[config.mk]
export PLATFORM = asap7
export DESIGN_NAME = psum_requant_buffer
export DESIGN_NICKNAME = d
export VERILOG_FILES = /design/src/rtl/psum_requant_buffer_pkg.sv /design/src/rtl/psum_requant_buffer_sync_fifo.sv /design/src/rtl/psum_requant_buffer.sv
export SDC_FILE = /design/constraint.sdc
export NUM_CORES = 1
export LEC_CHECK = 0
export ABC_AREA = 1
export BUFFER_PORTS_ARGS = -buffer_cell BUFx4_ASAP7_75t_R
export CORE_MARGIN = 1.5
export CORE_UTILIZATION = 53
export CORNER = BC
export CTS_BUF_LIST = BUFx16f_ASAP7_75t_R
export CTS_CLUSTER_SIZE = 20
export DETAILED_ROUTE_END_ITERATION = 10
export MAX_ROUTING_LAYER = M5
export PLACE_DENSITY = 0.76
export SYNTH_ARGS = -nofsm -noshare
export SYNTH_HDL_FRONTEND = slang
export SYNTH_SLANG_ARGS = --single-unit
[constraint.sdc]
# times in ps, capacitances in fF
create_clock -name clk -period 273 [get_ports clk]
set_input_delay 13.65 -clock clk [delete_from_list [all_inputs] [get_ports clk]]
set_output_delay 13.65 -clock clk [all_outputs]
set_load 2 [all_outputs]
[src/rtl/psum_requant_buffer_pkg.sv]
// psum_requant_buffer_pkg: default widths and saturation bounds for the requantizer
package psum_requant_buffer_pkg;
  localparam int PSUM_BW_DEF = 20;
  localparam int OUT_BW_DEF = 8;
  localparam int SHIFT_BW_DEF = 5;
  localparam int FIFO_DEPTH_DEF = 4;
  function automatic int sat_max(int bw);
    return (1 << (bw - 1)) - 1;
  endfunction
  function automatic int sat_min(int bw);
    return -(1 << (bw - 1));
  endfunction
endpackage

[src/rtl/psum_requant_buffer_sync_fifo.sv]
// sync_fifo: registered-storage FIFO, no fall-through, head always on rd_data
module sync_fifo #(
  parameter int WIDTH = 8,
  parameter int DEPTH = 4
) (
  input  logic                       clk,
  input  logic                       rstn,
  input  logic                       wr_en,
  input  logic [WIDTH-1:0]           wr_data,
  input  logic                       rd_en,
  output logic [WIDTH-1:0]           rd_data,
  output logic [$clog2(DEPTH):0]     count,
  output logic                       empty,
  output logic                       full
);
  localparam int AW = $clog2(DEPTH);
  localparam int CW = AW + 1;
  logic [WIDTH-1:0] mem [DEPTH];
  logic [AW-1:0] wp, rp;
  logic rd;
  assign rd = rd_en & !empty;
  assign rd_data = mem[rp];
  assign empty = count == '0;
  assign full = count == CW'(DEPTH);
  always_ff @(posedge clk or negedge rstn)
    if (!rstn) begin
      wp <= '0;
      rp <= '0;
      count <= '0;
      for (int i = 0; i < DEPTH; i++) mem[i] <= '0;
    end else begin
      if (wr_en) begin
        mem[wp] <= wr_data;
        wp <= wp + AW'(1);
      end
      if (rd) rp <= rp + AW'(1);
      count <= count + CW'(wr_en) - CW'(rd);
    end
endmodule

[src/rtl/psum_requant_buffer.sv]
// psum_requant_buffer: round/shift/saturate PE row sums, buffer results, credit-throttle upstream
module psum_requant_buffer
  import psum_requant_buffer_pkg::*;
#(
  parameter int PARTIAL_SUM_BW = PSUM_BW_DEF,
  parameter int OUT_BW = OUT_BW_DEF,
  parameter int SHIFT_BW = SHIFT_BW_DEF,
  parameter int FIFO_DEPTH = FIFO_DEPTH_DEF
) (
  input  logic                      clk,
  input  logic                      rstn,
  input  logic [PARTIAL_SUM_BW-1:0] psum,
  input  logic                      psum_valid,
  output logic                      in_ready,
  input  logic [SHIFT_BW-1:0]       shift,
  output logic [OUT_BW-1:0]         out_data,
  output logic                      out_valid,
  input  logic                      out_ready,
  output logic                      sat_flag,
  output logic                      ovf_err,
  input  logic                      err_clr
);
  localparam int CW = $clog2(FIFO_DEPTH) + 1;
  localparam logic signed [PARTIAL_SUM_BW:0] SMAX = (PARTIAL_SUM_BW + 1)'(sat_max(OUT_BW));
  localparam logic signed [PARTIAL_SUM_BW:0] SMIN = (PARTIAL_SUM_BW + 1)'(sat_min(OUT_BW));
  logic s1_v, s2_v, fifo_empty, fifo_full, clip;
  logic [CW-1:0] fifo_count;
  logic [CW:0] credit;
  logic [SHIFT_BW-1:0] sh;
  logic signed [PARTIAL_SUM_BW:0] ext, half, rnd, s1_r;
  logic [OUT_BW-1:0] sat_d, s2_d;
  // credit counts every result already committed to a FIFO slot, including in-flight ones
  assign credit = {1'b0, fifo_count} + (CW + 1)'(s1_v) + (CW + 1)'(s2_v);
  assign in_ready = !fifo_full && credit < (CW + 1)'(FIFO_DEPTH);
  assign out_valid = !fifo_empty;
  always_comb begin
    sh = int'(shift) >= PARTIAL_SUM_BW ? SHIFT_BW'(PARTIAL_SUM_BW - 1) : shift;
    ext = {psum[PARTIAL_SUM_BW-1], psum};
    half = (PARTIAL_SUM_BW + 1)'(1) << (sh - SHIFT_BW'(1));
    rnd = sh == '0 ? ext : (ext + half) >>> sh;
    clip = s1_r > SMAX || s1_r < SMIN;
    sat_d = s1_r > SMAX ? SMAX[OUT_BW-1:0] : s1_r < SMIN ? SMIN[OUT_BW-1:0] : s1_r[OUT_BW-1:0];
  end
  always_ff @(posedge clk or negedge rstn)
    if (!rstn) begin
      s1_v <= 1'b0;
      s2_v <= 1'b0;
      s1_r <= '0;
      s2_d <= '0;
      sat_flag <= 1'b0;
      ovf_err <= 1'b0;
    end else begin
      s1_v <= psum_valid & in_ready;
      s2_v <= s1_v;
      s1_r <= rnd;
      s2_d <= sat_d;
      sat_flag <= (s1_v & clip) | (sat_flag & !err_clr);
      ovf_err <= (psum_valid & !in_ready) | (ovf_err & !err_clr);
    end
  sync_fifo #(.WIDTH(OUT_BW), .DEPTH(FIFO_DEPTH)) u_fifo (
    .clk(clk),
    .rstn(rstn),
    .wr_en(s2_v),
    .wr_data(s2_d),
    .rd_en(out_valid & out_ready),
    .rd_data(out_data),
    .count(fifo_count),
    .empty(fifo_empty),
    .full(fifo_full)
  );
endmodule
Word-level counts from Yosys, hierarchy flattened
Index checks and enable logic that the tools add are counted.
- word-level logic and storage cells: 61
- register bits after elaboration: 72
- bits of input ports: 30
- output and inout bits: 12
- magnitude comparators: 7
- add/sub/neg operators: 8
- bitwise logic cells: 11
- reduce and logical (&&, ||, !) cells: 9
- multiplexer cells: 10
- shifts and indexed selects: 2
- equal/unequal tests: 1
- operator list (operator ; count):
    2-to-1 mux 8 bit ; 5
    bitwise mux 32 bit ; 1
    adder 20 x 21 -> 21 bit ; 1
    > comparator 21 x 8 -> 1 bit (second input constant) ; 1
    less-than comparator 21 x 8 -> 1 bit (second input constant) ; 1
    2-to-1 mux 21 bit ; 1
    left shift 1 x 5 -> 21 bit (first input constant) ; 1
    >>> shifter 21 x 5 -> 21 bit ; 1
    binary-select mux 8 bit (select 2 bit) ; 1
    demux 8 bit (select 2 bit) ; 1
    AND 1 bit ; 7
    >= comparator 3 bit (second input constant) ; 2
    inverter 2 -> 3 bit ; 2
    >= comparator 5 bit (second input constant) ; 1
    logical NOT 5 bit ; 1
    2-to-1 mux 5 bit ; 1
    subtractor 5 x 1 -> 5 bit (second input constant) ; 1
    adder 2 x 1 -> 2 bit (second input constant) ; 2
    adder 3 x 1 -> 4 bit ; 1
    adder 4 x 1 -> 4 bit ; 1
    logical NOT 1 bit ; 4
    less-than comparator 4 x 3 -> 1 bit (second input constant) ; 1
    adder 3 x 1 -> 3 bit ; 1
    == test 3 bit (second input constant) ; 1
    6 further kinds ; 8

Logic depth before layout (Yosys ltp)
Gate-level depths: netlist of the first run.
- depth after elaboration: 7
- depth in mapped cells: 20

Modules after synthesis
Synthesis of the first run repeated with hierarchy kept, for this count alone.
- cells, all modules: 786
- area, all modules: 98.794 um^2
- modules (own cells, without submodules) (module ; area each (um^2) ; cells an instance ; sequential area each (um^2) ; instances):
    psum_requant_buffer ; 67.753 ; 587 ; 12.131 ; 1
    sync_fifo ; 31.041 ; 199 ; 14.784 ; 1

Worst setup path before layout of the first run
No wires, ideal clock.
- path kind: input to register
- from: input shift[4]
- to: register s1_r[9]
- buffers on the path: 2
- setup time: 15.0 ps
- stages on the path: 17
- setup slack: -33.6 ps
- arrival: 291.5 ps
- cells stage by stage: BUFx6f -> BUFx3 -> OR5x1 -> INVx1 -> FAx1 -> INVx1 -> NAND3x1 -> AOI21x1 -> OAI21x1 -> NAND2x1 -> XOR2x2 -> NOR2x1 -> OAI21x1 -> NAND2x1 -> OAI21x1 -> AOI21x1 -> NAND2x1
- longest elaborated chain between the ends: 7
- elaborated cells on any way between the ends: 8
- classes of those cells: 2 x add/sub; 1 x order compare; 2 x shift; 2 x mux; 1 x reduce/logical
- ends and longest elaborated chain (item ; line ; RTL):
    start: declaration ; psum_requant_buffer.sv:15 ; input logic [SHIFT_BW-1:0] shift,
    >= comparator 5 bit ; psum_requant_buffer.sv:37 ; sh = int'(shift) >= PARTIAL_SUM_BW ? SHIFT_BW'(PARTIAL_SUM_BW - 1) : shift;
    2-to-1 mux 5 bit (*) ; psum_requant_buffer.sv:37 ;
    subtractor 5 x 1 -> 5 bit ; psum_requant_buffer.sv:39 ; half = (PARTIAL_SUM_BW + 1)'(1) << (sh - SHIFT_BW'(1));
    left shift 1 x 5 -> 21 bit ; psum_requant_buffer.sv:39 ;
    adder 20 x 21 -> 21 bit ; psum_requant_buffer.sv:40 ; rnd = sh == '0 ? ext : (ext + half) >>> sh;
    >>> shifter 21 x 5 -> 21 bit ; psum_requant_buffer.sv:40 ;
    2-to-1 mux 21 bit (*) ; psum_requant_buffer.sv:40 ;
    named net rnd[9] ; psum_requant_buffer.sv:30 ; logic signed [PARTIAL_SUM_BW:0] ext, half, rnd, s1_r;
    end signal: assignment ; psum_requant_buffer.sv:55 ; s1_r <= rnd;
    end: declaration ; psum_requant_buffer.sv:30 ;
Mark *: on every way through the listed nets, which the timed path passes. The rest lies on a longest branch.
A chain may end at the register's enable or synchronous reset.

Worst setup path in the final report of the first run
- from: input shift[3]
- to: register s1_r[16]
Same word-level chain as after synthesis.

==> results of run 1 <==
-- sequential cells by signal (all words and copies together), names as in the netlist --
register	cells
sat_flag	1
u_fifo.count	3
s1_r	20
s2_v	1
u_fifo.mem	32
ovf_err	1
s2_d	8
s1_v	1
u_fifo.rp	2
u_fifo.wp	2
-- worst max path at each step --
stage	from	endpoint
3_5_place_dp	shift[4]	s1_r[9]
3_3_place_gp	shift[4]	s1_r[17]
6_report	shift[3]	s1_r[16]
5_1_grt	shift[3]	s1_r[1]
4_1_cts	shift[4]	s1_r[9]
2_1_floorplan	shift[1]	s1_r[9]
-- layer usage --
layer,vias up,track usage
M7,-,-
M6,0,-
M5,0,0.01568
M4,43,0.01589
M3,370,0.1872
M2,4084,0.2196
M1,2939,-
-- power groups by stage --
stage	sequential (uW)	combinational (uW)	clock (uW)
floorplan	618	789	0
global placement	627	990	0
detailed placement	629	998	0
CTS	624	1010	502
global route	631	1070	514
finish	624	1030	498
-- cells in the final DEF (no fill, tap or decap), drive strengths merged --
| master | instances |
|---|---|
| NAND3 | 14 |
| BUF | 201 |
| NAND2 | 95 |
| DFFASRHQN | 71 |
| OR4 | 4 |
| AOI21 | 62 |
| AOI22 | 2 |
| AND4 | 3 |
| NOR3 | 7 |
| OAI22 | 1 |
| OA21 | 21 |
| NOR2 | 103 |
| INV | 106 |
| AND3 | 6 |
| OAI21 | 72 |
| XOR2 | 26 |
| AO32 | 1 |
| AOI211 | 2 |
| OR3 | 2 |
| OR2 | 4 |
| TIEHI | 71 |
| AND5 | 5 |
| AO21 | 91 |
| OA211 | 1 |
| OR5 | 12 |
| AND2 | 21 |
| MAJ | 1 |
| FA | 2 |
| XNOR2 | 9 |
-- metrics by stage --
| step | util | setup TNS (ps) | total power (uW) | hold WS, ps | worst slack, ps |
|---|---|---|---|---|---|
| 2_1_floorplan | - | -363.3 | 1407 | -3.254 | -24.86 |
| 3_3_place_gp | 0.6410 | -840.8 | 1618 | 26.97 | -48.33 |
| 3_5_place_dp | 0.6410 | -877.1 | 1626 | 27.16 | -50.89 |
| 4_1_cts | 0.6699 | -27.04 | 2139 | 4.555 | -7.807 |
| 5_1_grt | 0.6876 | -92.83 | 2218 | 4.886 | -10.80 |
| 6_report | 0.6876 | -6.268 | 2149 | 6.256 | -2.325 |
-- worst min-delay path: stages --
cell and delay, ps:
BUFx2 10, BUFx4 17, AND2x2 13
-- timing repair --
action	in CTS	in global routing
endpoints found under the setup margin	19	19
endpoints found under the hold margin	3	4
gates resized for setup	15	30
hold buffers	4	1
setup buffers	7	19
pin swaps	23	81
-- kinds of logic after synthesis --
| logic type | Yosys count | share of synthesized area |
|---|---|---|
| and+or+nand+nor | 276 | 0.2886 |
| xor gates and xnor gates | 35 | 0.05947 |
| other | 1 | 0.0004622 |
| buffers and inverters | 133 | 0.07857 |
| adders and majority gates | 3 | 0.005700 |
| DFF | 71 | 0.2844 |
| AOI/OAI and AO/OA | 253 | 0.2829 |
-- cell type report --
cell class / instances / area [um^2]
multi-input combinational: 567 / 61.53
clock buffer: 9 / 2.887
inverter: 99 / 4.622
clock inverter: 7 / 0.5686
fill: 865 / 55.13
timing repair buffer: 192 / 18.85
tie: 71 / 3.106
sequential: 71 / 26.91
tap: 98 / 2.858
==> flow_summary.json, run 1 <==
{
  "setup_ws_ps": -2.325,
  "number_of_distinct_library_cells_after_synthesis": 41,
  "crit_share_post_route": 1.009,
  "number_of_failing_hold_endpoints_at_the_final_stage": 0,
  "cts.sink_count": 71,
  "grt_pass1_wl_um": 3196,
  "wl_m2_um": 765,
  "grt_usage": 0.1178,
  "rr_endpoint": "u_fifo.count[2]",
  "setup_viol_count_final": 6,
  "wire_length_on_m4_um": 161,
  "synth_seq_area_share": 0.2844,
  "synthToLayoutAreaGrowth_pct": 28.21,
  "ys_dominant_reg_cell": "DFFASRHQNx1",
  "irDropWorstVdd_mv": 8.186,
  "share_seq_of_total_power": 0.290,
  "worstHoldEndpoint": "s1_v",
  "cp.depth": 19,
  "finalClockSkew_ps": 4.072,
  "ys_async_sr_fraction": 1.000,
  "clkLatencyLatePin_ps": 38,
  "path_class": "in -> reg",
  "rsz0062_at_grt": "true",
  "detailed_place.area_um2": 113.1,
  "cts_max_level": 3,
  "top_achievable_clock_speed_ghz": 3.632,
  "core_area_um2": 176.5,
  "worst-path-max-fanout": 5,
  "drtIter0Drc": 208,
  "cell_internal_pwr_uw": 1368,
  "detailroute.via_count": 7436,
  "antennaDiodeCount": 0,
  "max_slew.worst_pin.slew_ps": 144.6,
  "critPathTopFamily": "simple AND/OR/NAND/NOR gates",
  "grt_pass1_vias": 6725,
  "power_switching_share": 0.3632,
  "cp_cell_sequence": "BUFx6f > OAI21x1 > BUFx3 > NAND2x1 > OR4x1 > NAND2x2 > NOR2x2 > BUFx3 > AOI21x1 > NOR2x1 > NOR2x1 > OAI21x1 > NOR3x1 > OAI21x1 > AOI21x1 > OAI21x1 > NAND2x1 > AOI21x1 > OAI21x1",
  "cts-root-to-sink-buffers": 2,
  "stdcell_area_um2": 121.3,
  "synth_top_cell_area_share": 0.2844,
  "route.antenna.remaining_nets": 0,
  "outcome": "finished, violations left",
  "clockPowerShare": 0.232,
  "reg2reg_depth": 7,
  "reg2reg_from": "u_fifo.count[1]",
  "syn-cell-area_um2": 94.64,
  "timing.critical_path.arrival_ps": 294,
  "critical_path_required_ps": 292,
  "synth.largest_area_cell": "DFFASRHQNx1",
  "synth.cells.most_frequent": "98 x NOR2x1, 90 x AO21x1, 88 x INVx1, 88 x NAND2x1, 72 x OAI21x1",
  "yosys_register_bits": 71,
  "crit_path_frequent_cell": "OAI21x1",
  "post_drt_wl_per_cell_um": 1.786,
  "ys.warnings.count": 1,
  "die_area_um2": 267.7,
  "drive_above_1_share": 0.3346,
  "placedCellCount": 1067,
  "synth.area.top_cells": "DFFASRHQNx1 28%, NOR2x1 9.1%, OAI21x1 8.9%",
  "setup.reg_to_reg.worst_slack_ps": 75,
  "timing.final.max_slew_violations": 0,
  "nNetsFinal": 1043,
  "hold-path-cell-count": 3,
  "gp_congestion": 0.6216,
  "synthesis.area_per_instance_um2": 0.1226,
  "floorplan.io_pins": 42,
  "min_from": "psum_valid",
  "tritoncts": "done",
  "failed_checks": "setup timing",
  "top_signal_layer_used": "M5",
  "worst-path-buf-inv": 3,
  "m3WireLength_um": 1019,
  "power_per_cell_area_nw_per_um2": 17710,
  "total_leakage_power_uw": 0.07364,
  "synth_most_common_cell": "NOR2x1",
  "power.combinational.fraction": 0.478,
  "detail_route.vias_per_cell": 6.675,
  "layout_min_cycle_time_ps": 275.3,
  "detail_route.drc_violations": 0,
  "relSlewSlack": 0.5481,
  "tritoncts.num_buffers": 9,
  "std_cell_rows": 49,
  "worst_hold_path_type": "in -> reg",
  "detail_route.first_pass.iterations": 4,
  "startpoint_type": "primary input",
  "die_outline_width_um": 16.36,
  "die_height_um": 16.36,
  "cp_slowest_stage_delay_ps": 32,
  "clkSlewWorstSetupHoldPaths_ps": 9,
  "synth_cells": 772,
  "cts_root_buf": "BUFx16f",
  "standard_cell_with_the_maximum_stage_delay_on_the_critical_path": "OR4x1",
  "netSwitchingPower_uw": 780.5,
  "endpoint_kind": "flop",
  "grt_overflow": 0,
  "cap_violations": 0,
  "starting_density_of_the_core": 0.5363,
  "port-buffer-count": 41,
  "largest_net_degree_at_the_start_of_global_routing": 72,
  "hpwl_um": 1555,
  "final_cells": 1114,
  "postRouteWirelength_um": 1990
}
Note: power is estimated with default switching activity, not from simulation.
==> run 2: changes to the inputs <==
--- a/config.mk
+++ b/config.mk
@@ -5,7 +5,6 @@
 export SDC_FILE = /design/constraint.sdc
 export NUM_CORES = 1
 export LEC_CHECK = 0
-export ABC_AREA = 1
 export BUFFER_PORTS_ARGS = -buffer_cell BUFx4_ASAP7_75t_R
 export CORE_MARGIN = 1.5
 export CORE_UTILIZATION = 53
@@ -14,7 +13,7 @@
 export CTS_CLUSTER_SIZE = 20
 export DETAILED_ROUTE_END_ITERATION = 10
 export MAX_ROUTING_LAYER = M5
-export PLACE_DENSITY = 0.76
+export PLACE_DENSITY = 0.75
 export SYNTH_ARGS = -nofsm -noshare
 export SYNTH_HDL_FRONTEND = slang
 export SYNTH_SLANG_ARGS = --single-unit
==> run 2 against run 1 <==
  * The run ends with hold timing, setup timing unresolved
  * Total power is 3.2% higher
  * Synthesized cell count grew 3.4%
  * Sequential share of layout area is 0.97 points lower
  * Largest cell class unchanged
  * Cell count rose by 0.54%
  * Worst hold slack lost 12 ps
  * Sequential cell count is the same
  * Critical endpoint is now s1_r[13]
  * First-iteration DRC count grew 30%
  * Wire length grew 22%
  * Global-route usage grew 1.5 points
==> flow_summary.json, run 2 <==
{
  "ys.warnings.count": 1,
  "drive_above_1_share": 0.4578,
  "timing.critical_path.arrival_ps": 324,
  "starting_density_of_the_core": 0.5397,
  "cts_max_level": 3,
  "most-common-layout-cells": "135 x BUFx3, 72 x AND2x2, 71 x DFFASRHQNx1, 71 x TIEHIx1, 53 x AO21x1",
  "yosys_register_bits": 71,
  "total_leakage_power_uw": 0.07897,
  "relSlewSlack": 0.4868,
  "tritoncts.num_buffers": 9,
  "max_slew.worst_pin.slew_ps": 164.2,
  "endpoint_kind": "flop",
  "drtIter0Drc": 271,
  "synth.area.top_cells": "DFFASRHQNx1 26%, AND2x2 6.2%, XNOR2x2 5.6%",
  "synth.cells.most_frequent": "73 x AND2x2, 71 x DFFASRHQNx1, 55 x AO21x1",
  "cts-root-to-sink-buffers": 2,
  "grt_usage": 0.1328,
  "cap_violations": 0,
  "setup_viol_count_final": 19,
  "hpwl_um": 1927,
  "setup.reg_to_reg.worst_slack_ps": 51,
  "dp_slack_ps": -85.92,
  "detail_route.first_pass.iterations": 4,
  "grt_overflow": 0,
  "die_area_um2": 288.2,
  "cts_root_buf": "BUFx16f",
  "failed_checks": "hold timing, setup timing",
  "setup_ws_ps": -32.10,
  "max_ffs_per_register": 32,
  "synth.largest_area_cell": "DFFASRHQNx1",
  "antennaDiodeCount": 0,
  "number_of_distinct_library_cells_after_synthesis": 50,
  "reg2reg_depth": 7,
  "synth_cells": 798,
  "cts.sink_count": 71,
  "largest_net_degree_at_the_start_of_global_routing": 72,
  "worst_hold_path_type": "in -> async",
  "synthesis.area_per_instance_um2": 0.1298,
  "post_drt_wl_per_cell_um": 2.161,
  "core_area_um2": 191.8,
  "synth_seq_area_share": 0.2599,
  "power_per_cell_area_nw_per_um2": 17490,
  "crit_share_post_route": 1.118,
  "rr_endpoint": "u_fifo.count[2]",
  "fillerInstances": 1008,
  "synth_most_common_cell": "AND2x2",
  "stdcell_area_um2": 126.9,
  "detailroute.via_count": 8588,
  "detail_route.drc_violations": 0,
  "clkLatencyLatePin_ps": 39,
  "total_power_uw": 2218,
  "postRouteWirelength_um": 2420,
  "number_of_failing_hold_endpoints_at_the_final_stage": 6,
  "grt_pass1_wl_um": 3870,
  "top_register": "u_fifo.mem",
  "gp_congestion": 0.6177,
  "worst_hold_slack_ps": -6.080,
  "ys_dominant_reg_cell": "DFFASRHQNx1",
  "detailed_place.area_um2": 122.2,
  "nNetsFinal": 1047,
  "worst-path-max-fanout": 23,
  "timing.final.max_slew_violations": 0,
  "die_height_um": 16.98,
  "route.antenna.remaining_nets": 0,
  "layout_min_cycle_time_ps": 305.1,
  "startpoint_type": "primary input",
  "clkSlewWorstSetupHoldPaths_ps": 11,
  "std_cell_rows": 51,
  "layout_top_registers": "u_fifo.mem x32, s1_r x20, s2_d x8",
  "tritoncts": "done",
  "grt_pass1_vias": 7936,
  "port-buffer-count": 41,
  "rsz0062_at_grt": "true",
  "ys_async_sr_fraction": 1.000,
  "outcome": "finished, violations left",
  "syn-cell-area_um2": 103.5,
  "layout_commonest_cell": "BUFx3",
  "critical_path_required_ps": 292,
  "finalClockSkew_ps": 4.850,
  "irDropWorstVdd_mv": 7.826,
  "synth_top_cell_area_share": 0.2599,
  "top_achievable_clock_speed_ghz": 3.278,
  "detail_route.vias_per_cell": 7.668,
  "floorplan.io_pins": 42,
  "die_outline_width_um": 16.98,
  "reg2reg_from": "u_fifo.count[1]",
  "path_class": "in -> reg",
  "synthToLayoutAreaGrowth_pct": 22.52
}
[run 2: cell type report]
type                    count  area, um^2  area share
multi-input cells         613       69.84      0.5505
clock inverters             5      0.3499    0.002758
inverters                  55       2.552     0.02011
repair buffers            194       18.24      0.1438
well taps                 102       2.974     0.02345
tie cells                  71       3.106     0.02448
clock buffers               9       2.887     0.02276
flip-flops and latches     71       26.91      0.2122
[run 2: routing by layer]
metal | track usage | wire (um) | vias up
M7 | - | 0 | -
M6 | - | 0 | 0
M5 | 0.02008 | 50 | 0
M4 | 0.01096 | 188 | 45
M3 | 0.2318 | 1337 | 497
M2 | 0.2263 | 844 | 4738
M1 | - | - | 3308
[run 2: repair_timing]
item	4_1_cts	5_1_grt
resized for setup	16	3
setup buffers	2	2
setup endpoints to repair	19	19
hold endpoints to repair	8	0
hold buffers	5	0
pin swaps	26	9
[run 2: how the worst max path moves through the flow]
stage / from / endpoint / depth (start not counted)
floorplan: shift[2] / s1_r[13] / 15
global placement: shift[3] / s1_r[11] / 15
detailed placement: shift[3] / s1_r[11] / 15
CTS: shift[2] / s1_r[10] / 16
global route: shift[2] / s1_r[10] / 16
finish: shift[3] / s1_r[13] / 13
[run 2: worst max-delay path: stages]
cell and delay (ps):
BUFx6f 10, BUFx4f 21, INVx2 17, BUFx3 19
AND4x1 27, XNOR2x2 28, OR4x2 39, AOI21x1 14
OA211x2 30, OA21x2 19, OA31x2 23, AO21x2 20
AO221x2 24
[run 2: through the flow]
stage / hold slack [ps] / std cells / utilization / TNS (ps)
floorplan: -3.254 / 868 / - / -1250
global placement: 26.60 / 1097 / 0.6371 / -1453
detailed placement: 26.79 / 1097 / 0.6371 / -1502
CTS: 5.992 / 1118 / 0.6601 / -465.0
global route: 6.042 / 1120 / 0.6613 / -613.0
finish: -6.080 / 1120 / 0.6613 / -496.5
[run 2: cell families (layout without fill, tap and decap cells)]
family	after synthesis	after routing	share of synthesized area
AND/OR/NAND/NOR	308	308	0.2856
AO/OA/AOI/OAI	262	262	0.3178
buffers and inverters	113	263	0.06899
flip-flops	71	71	0.2599
XOR/XNOR	40	40	0.06210
adder cells (fa/ha/maj)	3	3	0.005210
other	1	71	0.0004224
[run 2: power breakdown]
group	internal [uW]	total, uW	switching (uW)
logic	556	1010	458
registers	585	728	143
clock network	306	476	171
==> run 3: changes to the inputs <==
--- a/config.mk
+++ b/config.mk
@@ -12,8 +12,9 @@
 export CTS_BUF_LIST = BUFx16f_ASAP7_75t_R
 export CTS_CLUSTER_SIZE = 20
 export DETAILED_ROUTE_END_ITERATION = 10
+export GPL_ROUTABILITY_DRIVEN = 0
 export MAX_ROUTING_LAYER = M5
-export PLACE_DENSITY = 0.75
+export PLACE_DENSITY_LB_ADDON = 0.3
 export SYNTH_ARGS = -nofsm -noshare
 export SYNTH_HDL_FRONTEND = slang
 export SYNTH_SLANG_ARGS = --single-unit
==> run 3 against run 2 <==
  * The run ends with setup timing unresolved
  * Total power increased by 0.92%
  * Sequential share of layout area increased by 0.066 points
  * Die area unchanged
  * Critical endpoint is now s1_r[4]
  * Sequential cell count unchanged
  * Largest power group unchanged
  * Cell count decreased by 0.36%
  * Clock power up 5.0%
  * Global-route usage fell by 0.091 points
  * Sequential power decreased by 1%
  * Non-clock buffer count is 6 lower
  * Final area decreased by 0.31%
==> flow_summary.json, run 3 (synthesis gave the netlist of run 2 again) <==
{
  "cp-startpoint": "shift[2]",
  "top_register": "u_fifo.mem",
  "rr_endpoint": "u_fifo.count[2]",
  "clkSlewWorstSetupHoldPaths_ps": 11,
  "final_cells": 1116,
  "grt_usage": 0.1319,
  "timing.final.max_slew_violations": 0,
  "grt_pass1_vias": 7954,
  "postRouteWirelength_um": 2429,
  "cap_violations": 0,
  "clkLatencyLatePin_ps": 38,
  "crit_share_post_route": 1.124,
  "reg2reg_from": "u_fifo.count[1]",
  "layout_top_registers": "u_fifo.mem x32, s1_r x20, s2_d x8",
  "register_area_um2": 26.91,
  "die_outline_width_um": 16.98,
  "detailed_place.area_um2": 121.8,
  "reg2reg_depth": 7,
  "number_of_failing_hold_endpoints_at_the_final_stage": 0,
  "tritoncts": "done",
  "rsz0062_at_grt": "true",
  "detail_route.vias_per_cell": 7.749,
  "fillerInstances": 986,
  "max_slew.worst_pin.slew_ps": 145.8,
  "grt_overflow": 0,
  "std_cell_rows": 51,
  "synthToLayoutAreaGrowth_pct": 22.13,
  "starting_density_of_the_core": 0.5397,
  "cts.sink_count": 71,
  "setup_ws_ps": -33.75,
  "stdcell_area_um2": 126.5,
  "core_area_um2": 191.8,
  "drive_above_1_share": 0.4527,
  "irDropWorstVdd_mv": 8.160,
  "die_height_um": 16.98,
  "detailroute.via_count": 8648,
  "detail_route.drc_violations": 0,
  "worst_setup_path_endpoint": "s1_r[4]",
  "most-common-layout-cells": "129 x BUFx3, 73 x AND2x2, 71 x DFFASRHQNx1, 71 x TIEHIx1, 53 x AO21x1",
  "largest_net_degree_at_the_start_of_global_routing": 72,
  "top_achievable_clock_speed_ghz": 3.260,
  "multiInputGateArea_um2": 69.78,
  "layout_commonest_cell": "BUFx3",
  "tns_ps": -501.3,
  "endpoint_kind": "flop",
  "detail_route.first_pass.iterations": 4,
  "grt_pass1_wl_um": 3844,
  "worst_hold_path_type": "in -> async",
  "drtIter0Drc": 226,
  "global_route.usage.m3": 0.2271,
  "total_leakage_power_uw": 0.07891,
  "post_drt_wl_per_cell_um": 2.177,
  "worst_hold_slack_ps": 1.682,
  "route.antenna.remaining_nets": 0,
  "outcome": "finished, violations left",
  "tritoncts.num_buffers": 9,
  "setup_viol_count_final": 19,
  "hpwl_um": 1943,
  "power_per_cell_area_nw_per_um2": 17700,
  "startpoint_type": "primary input",
  "cts-root-to-sink-buffers": 2,
  "m2_track_demand_over_resource": 0.2215,
  "failed_checks": "setup timing",
  "worst-path-max-fanout": 28,
  "die_area_um2": 288.2,
  "floorplan.io_pins": 42,
  "placedCellCount": 1092,
  "port-buffer-count": 41,
  "max_ffs_per_register": 32,
  "path_class": "in -> reg",
  "setup.reg_to_reg.worst_slack_ps": 49,
  "critical_path_required_ps": 302,
  "final_util": 0.6592,
  "layout_min_cycle_time_ps": 306.8,
  "cts_root_buf": "BUFx16f",
  "gr-usage-m4": 0.01507,
  "relSlewSlack": 0.5444,
  "top_usage_layer": "M3",
  "finalClockSkew_ps": 3.804,
  "nNetsFinal": 1041,
  "timing.critical_path.arrival_ps": 336,
  "antennaDiodeCount": 0,
  "cts_max_level": 3
}
[run 3: timing repair]
| action | 4_1_cts | 5_1_grt |
|---|---|---|
| gates resized for setup | 10 | 2 |
| hold endpoints to repair | 9 | 0 |
| setup buffers | 2 | 1 |
| hold buffers | 5 | 0 |
| setup endpoints to repair | 19 | 19 |
| pin swaps | 26 | 9 |
[run 3: area by class of cell]
| type | count | share of cell area |
|---|---|---|
| inverter | 55 | 0.01971 |
| tie | 71 | 0.02456 |
| tap | 102 | 0.02352 |
| multi-input combinational | 613 | 0.5518 |
| clock buffer | 9 | 0.02283 |
| timing repair buffer | 188 | 0.1402 |
| sequential | 71 | 0.2128 |
| clock inverter | 7 | 0.004611 |
[run 3: per-layer routing]
metal / vias to the layer above / routed length [um]
M6: 0 / 0
M4: 43 / 228
M2: 4759 / 826
M5: 0 / 58
M1: 3298 / -
M3: 548 / 1315
M7: - / 0
[run 3: power by group]
part,total (uW),switching (uW),internal (uW)
logic,1020,465,553
clock network,500,187,314
registers,720,136,584
[run 3: worst min-delay path by stage]
stage,to,slack (ps),start
2_1_floorplan,ovf_err,-3,rstn
3_3_place_gp,sat_flag,27,err_clr
3_5_place_dp,sat_flag,27,err_clr
4_1_cts,s1_v,7,psum_valid
5_1_grt,s1_v,6,psum_valid
6_report,u_fifo.count[2],2,rstn
[run 3: critical path, stage by stage]
cell and delay (ps):
BUFx6f 9, BUFx3 33, INVx3 22, BUFx3 19, AND5x1 17, AO221x2 32, OA211x2 32, OA211x2 31
OA21x2 19, OR3x1 26, AND3x1 16, AO222x2 30, OR4x1 26
[run 3: per-stage QoR]
step                      power, uW  setup WS (ps)
after floorplan                1495         -74.33
after global placement         1723         -80.18
after detailed placement       1736         -81.97
after CTS                      2241         -30.57
after global routing           2303         -40.29
final                          2239         -33.75
